File: config.mk
export PLATFORM = ihp-sg13g2
export DESIGN_NAME = instr_fetch
export DESIGN_NICKNAME = d
export VERILOG_FILES = /design/src/rtl/cpu_pkg.sv /design/src/rtl/instr_fetch.sv
export SDC_FILE = /design/constraint.sdc
export NUM_CORES = 1
export LEC_CHECK = 0
export BUFFER_PORTS_ARGS = -buffer_cell sg13g2_buf_4
export CORE_UTILIZATION = 50
export CTS_CLUSTER_DIAMETER = 120
export DETAILED_ROUTE_END_ITERATION = 7
export PLACE_DENSITY_LB_ADDON = 0.08
export SLEW_MARGIN = 20
export SYNTH_ARGS = -nofsm -noshare
export SYNTH_HDL_FRONTEND = slang
export SYNTH_SLANG_ARGS = --single-unit
File: constraint.sdc
create_clock -name clk -period 1.8 [get_ports clk]
set_input_delay 0.27 -clock clk [delete_from_list [all_inputs] [get_ports clk]]
set_output_delay 0.27 -clock clk [all_outputs]
set_load 0.03 [all_outputs]
File: src/rtl/cpu_pkg.sv
// Shared CPU definitions: opcode encodings, fetch FSM state encoding and the
// default address width used by the front end.
package cpu_pkg;

  localparam int ADDR_W = 32;

  localparam logic [5:0] R_FMT      = 6'b000000;
  localparam logic [5:0] LW         = 6'b100011;
  localparam logic [5:0] SW         = 6'b101011;
  localparam logic [5:0] BEQ        = 6'b000100;
  localparam logic [5:0] NOP_OPCODE = 6'b111111;

  typedef enum logic [1:0] {
    REQ  = 2'd0,
    WAIT = 2'd1,
    HOLD = 2'd2
  } fetch_state_t;

endpackage

File: src/rtl/instr_fetch.sv
// Instruction fetch: owns the PC, issues one imem read at a time and holds the
// fetched word plus its PC until the decode stage consumes it.
module instr_fetch
  import cpu_pkg::*;
#(
  parameter int               ADDR_W     = cpu_pkg::ADDR_W,
  parameter logic [ADDR_W-1:0] RESET_PC  = '0,
  parameter logic [5:0]       NOP_OPCODE = cpu_pkg::NOP_OPCODE
) (
  input  logic              clk,
  input  logic              reset,
  output logic              imem_req_valid,
  output logic [ADDR_W-1:0] imem_req_addr,
  input  logic              imem_req_ready,
  input  logic              imem_resp_valid,
  input  logic [31:0]       imem_resp_data,
  input  logic              stall,
  input  logic              branch_taken,
  input  logic [ADDR_W-1:0] branch_target,
  output logic              instr_valid,
  output logic [31:0]       instr,
  output logic [5:0]        opcode,
  output logic [ADDR_W-1:0] instr_pc,
  output logic [ADDR_W-1:0] pc_plus4
);

  fetch_state_t      r_state;
  logic [ADDR_W-1:0] r_pc;
  logic [ADDR_W-1:0] r_instr_pc;
  logic [31:0]       r_instr;
  logic              r_instr_valid;
  logic [ADDR_W-1:0] w_pc_plus4;
  logic              w_unused_tgt_lsb;

  // Wraps silently at the top of the address space.
  assign w_pc_plus4       = r_instr_pc + ADDR_W'(4);
  assign w_unused_tgt_lsb = ^branch_target[1:0];

  always_ff @(posedge clk) begin
    if (reset) begin
      r_state       <= REQ;
      r_pc          <= RESET_PC;
      r_instr_valid <= 1'b0;
      r_instr       <= '0;
      r_instr_pc    <= RESET_PC;
    end else begin
      case (r_state)
        REQ: begin
          if (imem_req_ready) r_state <= WAIT;
        end
        WAIT: begin
          // Responses outside WAIT (e.g. stale ones across a reset) are dropped.
          if (imem_resp_valid) begin
            r_instr       <= imem_resp_data;
            r_instr_pc    <= r_pc;
            r_instr_valid <= 1'b1;
            r_state       <= HOLD;
          end
        end
        HOLD: begin
          if (r_instr_valid && !stall) begin
            r_pc          <= branch_taken ? {branch_target[ADDR_W-1:2], 2'b00} : w_pc_plus4;
            r_instr_valid <= 1'b0;
            r_state       <= REQ;
          end
        end
        default: r_state <= REQ;
      endcase
    end
  end

  assign imem_req_valid = (r_state == REQ);
  assign imem_req_addr  = r_pc;
  assign instr_valid    = r_instr_valid;
  assign instr          = r_instr;
  assign instr_pc       = r_instr_pc;
  assign pc_plus4       = w_pc_plus4;
  assign opcode         = r_instr_valid ? r_instr[31:26] : NOP_OPCODE;

endmodule

==> impl_metrics.csv <==
group,metric,value,unit
run_status,status,"complete, but fails checks",
run_status,violations,"max-fanout violations, negative setup slack",
detailed_routing,wirelength,25.0,mm
sta,fmax,0.546,GHz
sta,finalHoldViolations,0,
hold_path,hold_class,"input port to flop",
synth,netlist_area,0.00941,mm2
place,post-dp-hpwl,19.9,mm
worst_setup_path,critical_path_arrival,1.56,ns
job,cap_violations,0,
synth,synth.distinct_cells,30,
sta,rsz0062_at_grt,"true",
clocking,cts_tree,"done",
pwr,vdd_drop_max,9.44,mV
detailed_routing,wl_metal2,13.3,mm
worst_setup_path,r2r_end,"imem_req_addr[13]",
detailed_routing,vias_per_cell,5.38,
sta,drv_slew,0,
floorplan,initial_utilization,52.0,%
synth,yosysSeqAreaShare,51.6,%
worst_setup_path,required,1.53,ns
sta,worst_pin_slew,0.327,ns
synth,postSynthAreaPerCell,15.5,um2
synth,ys_ff_latch,99,
cells_and_area,final_nets,1056,
global_routing,grt_max_degree,17,
floorplan,num_rows,35,
clocking,clockBufferDepth,2,
sta,drv_fanout,1,
cells_and_area,insertedDiodeCount,0,
worst_setup_path,startpoint,"instr_pc[22]",
cells_and_area,nFillCells,768,
floorplan,die_w,172,um
worst_setup_path,worstSetupPathType,"flop to output pin",
global_routing,grt_overflow,0,
detailed_routing,wl_metal3,10.7,mm
worst_setup_path,worstPathMaxFanout,6,
detailed_routing,ant_nets,0,
sta,slew_headroom,86.9,%
worst_setup_path,r2r_slack,0.38,ns
global_routing,grt_pass1_vias,5315,
detailed_routing,drc_errors,0,
cells_and_area,syn_to_final_growth,50.2,%
sta,min_period,1.83,ns
floorplan,die_area,0.0296,mm2
floorplan,coreArea,0.0181,mm2
place,dpl_cell_area,0.0130,mm2
global_routing,grt_pass1_wl,37.0,mm
synth,synth_cells,605,
clocking,hold_buffers,0,
detailed_routing,drtIter0Drc,268,
cells_and_area,fin_util,78.1,%
sta,post-route-period-util,102,%
sta,setup_viol,1,
clocking,h-tree-depth,4,
floorplan,die_h,172,um
clocking,clkTransAtPathRegs,0.04,ns
cells_and_area,fin_area,0.0141,mm2
worst_setup_path,reg2regPathDepth,8,
worst_setup_path,r2r-start,"r_state[1]",
synth,yosys_warnings,1,
clocking,clkSinkCount,99,
pwr,powerDensity,326,mW/mm2
detailed_routing,routed-via-count,5362,
sta,worst_slack,-0.0306,ns
cells_and_area,drive_above_1_share,27.6,%
sta,fin_skew,0.00493,ns
place,io_buffers,203,
sta,whs,0.0852,ns
floorplan,pin_count,206,
floorplan,taps,0,
clocking,clk_latency,0.33,ns
clocking,cts_buffers,17,
worst_setup_path,endpoint_kind,"output pin",
detailed_routing,dr.pass1.iters,4,
worst_setup_path,startpoint_type,"flop",
global_routing,grt_use_total,11.0,%
detailed_routing,wl_per_cell,25.1,um
detailed_routing,maxUsedRoutingLayer,"Metal4",
place,gp_congestion,0.573,
global_routing,antenna_found_initial,0,
worst_setup_path,crit_end,"pc_plus4[29]",
clocking,clockRootBuffer,"buf_4",
detailed_routing,metal4_wirelength,1.05,mm
pwr,leakage,359,nW
worst min path at each step:
| stage | cells past startpoint | end | startpoint |
|---|---|---|---|
| floorplan | 1 | r_state[0] | r_state[1] |
| global placement | 2 | instr[20] | instr[20] |
| detailed placement | 2 | instr[4] | instr[4] |
| CTS | 2 | instr_pc[17] | reset |
| global route | 2 | instr_pc[17] | reset |
| finish | 2 | instr_pc[17] | reset |
placed cells by master, fill, tap and decap left out, drive strengths merged:
| master | synthesis | routed |
|---|---|---|
| a21o | 16 | 16 |
| a21oi | 82 | 82 |
| and2 | 4 | 4 |
| and4 | 3 | 3 |
| buf | 57 | 338 |
| dfrbpq | 99 | 99 |
| inv | 12 | 25 |
| mux2 | 7 | 7 |
| nand2 | 172 | 172 |
| nand2b | 10 | 10 |
| nand3 | 15 | 15 |
| nand3b | 2 | 2 |
| nand4 | 21 | 21 |
| nor2 | 17 | 17 |
| nor2b | 3 | 3 |
| nor3 | 16 | 16 |
| nor4 | 8 | 8 |
| o21ai | 26 | 26 |
| or2 | 5 | 5 |
| or3 | 1 | 1 |
| or4 | 1 | 1 |
| tiehi | 1 | 99 |
| xnor2 | 17 | 17 |
| xor2 | 10 | 10 |
per-layer routing:
layer / track usage (%) / up-vias
Metal1: - / 2759
Metal2: 28.3 / 2445
Metal3: 16.6 / 158
Metal4: 0.123 / 0
Metal5: 0 / -
layout make-up:
cell class	count	area [um2]	share of cell area [%]
timing repair buffer	321	3910	27.6
clock buffer	17	392	2.77
sequential	99	4890	34.6
clock inverter	13	70.8	0.501
inverter	12	65.3	0.462
multi-input combinational	436	4090	28.9
tie	99	719	5.09
per-stage QoR:
stage	power [mW]	worst slack, ns	TNS, ns	std cells
2_1_floorplan	3.20	0.175	0	703
3_3_place_gp	3.37	0.183	0	911
3_5_place_dp	3.37	0.139	0	911
4_1_cts	4.63	-0.0213	-0.0332	957
5_1_grt	4.75	-0.0994	-0.633	997
6_report	4.61	-0.0306	-0.0306	997
cell usage after synthesis:
cell	number	area, um2
o21ai_1	26	236
buf_1	46	334
nand2_1	172	1250
nand4_1	21	229
inv_1	12	65.3
nor4_1	6	65.3
nor3_1	16	145
nor4_2	2	43.5
buf_8	3	70.8
nand2b_1	10	90.7
mux2_1	7	127
a21o_1	16	203
dfrbpq_1	99	4850
or3_2	1	14.5
tiehi	1	7.26
a21oi_1	82	744
nand3_1	15	136
and2_1	4	36.3
xnor2_1	17	247
xor2_1	10	145
or2_1	4	36.3
buf_4	2	29.0
nor2_2	1	10.9
and4_1	3	43.5
or4_1	1	14.5
buf_2	6	54.4
nor2b_1	3	27.2
or2_2	1	10.9
nand3b_1	2	25.4
nor2_1	16	116
where the power goes:
group          internal [mW]  switching, mW  total (mW)
sequential              3.01         0.0123        3.03
combinational          0.146          0.174       0.320
clock                  0.692          0.572        1.26
total                   3.85          0.758        4.61
kinds of logic (layout without fill, tap and decap cells):
family | count (synthesis) | after routing | share of synthesized area (%)
and+or+nand+nor | 278 | 278 | 24.4
AOI/OAI and AO/OA | 124 | 124 | 12.6
DFF | 99 | 99 | 51.6
buffers and inverters | 69 | 363 | 5.88
xor gates and xnor gates | 27 | 27 | 4.17
muxes | 7 | 7 | 1.35
other | 1 | 99 | 0.0772
critical path, stage by stage, from the launching register on:
cell and delay (ns):
dfrbpq_2 0.22, nand4_1 0.18, or4_1 0.26, buf_4 0.11, nor4_2 0.16, xor2_1 0.16
buf_4 0.14
timing repair:
| action | CTS | global route |
|---|---|---|
| resized for setup | 22 | 16 |
| setup buffers | 16 | 41 |
| endpoints found under the setup margin | 21 | 19 |
| pin swaps | 11 | 25 |
flip-flops by register name, summed over array words and instances, names as in the netlist:
signal	count
imem_req_addr	32
instr	32
instr_pc	32
instr_valid	1
r_state	2
Note: power is estimated with default switching activity, not from simulation.
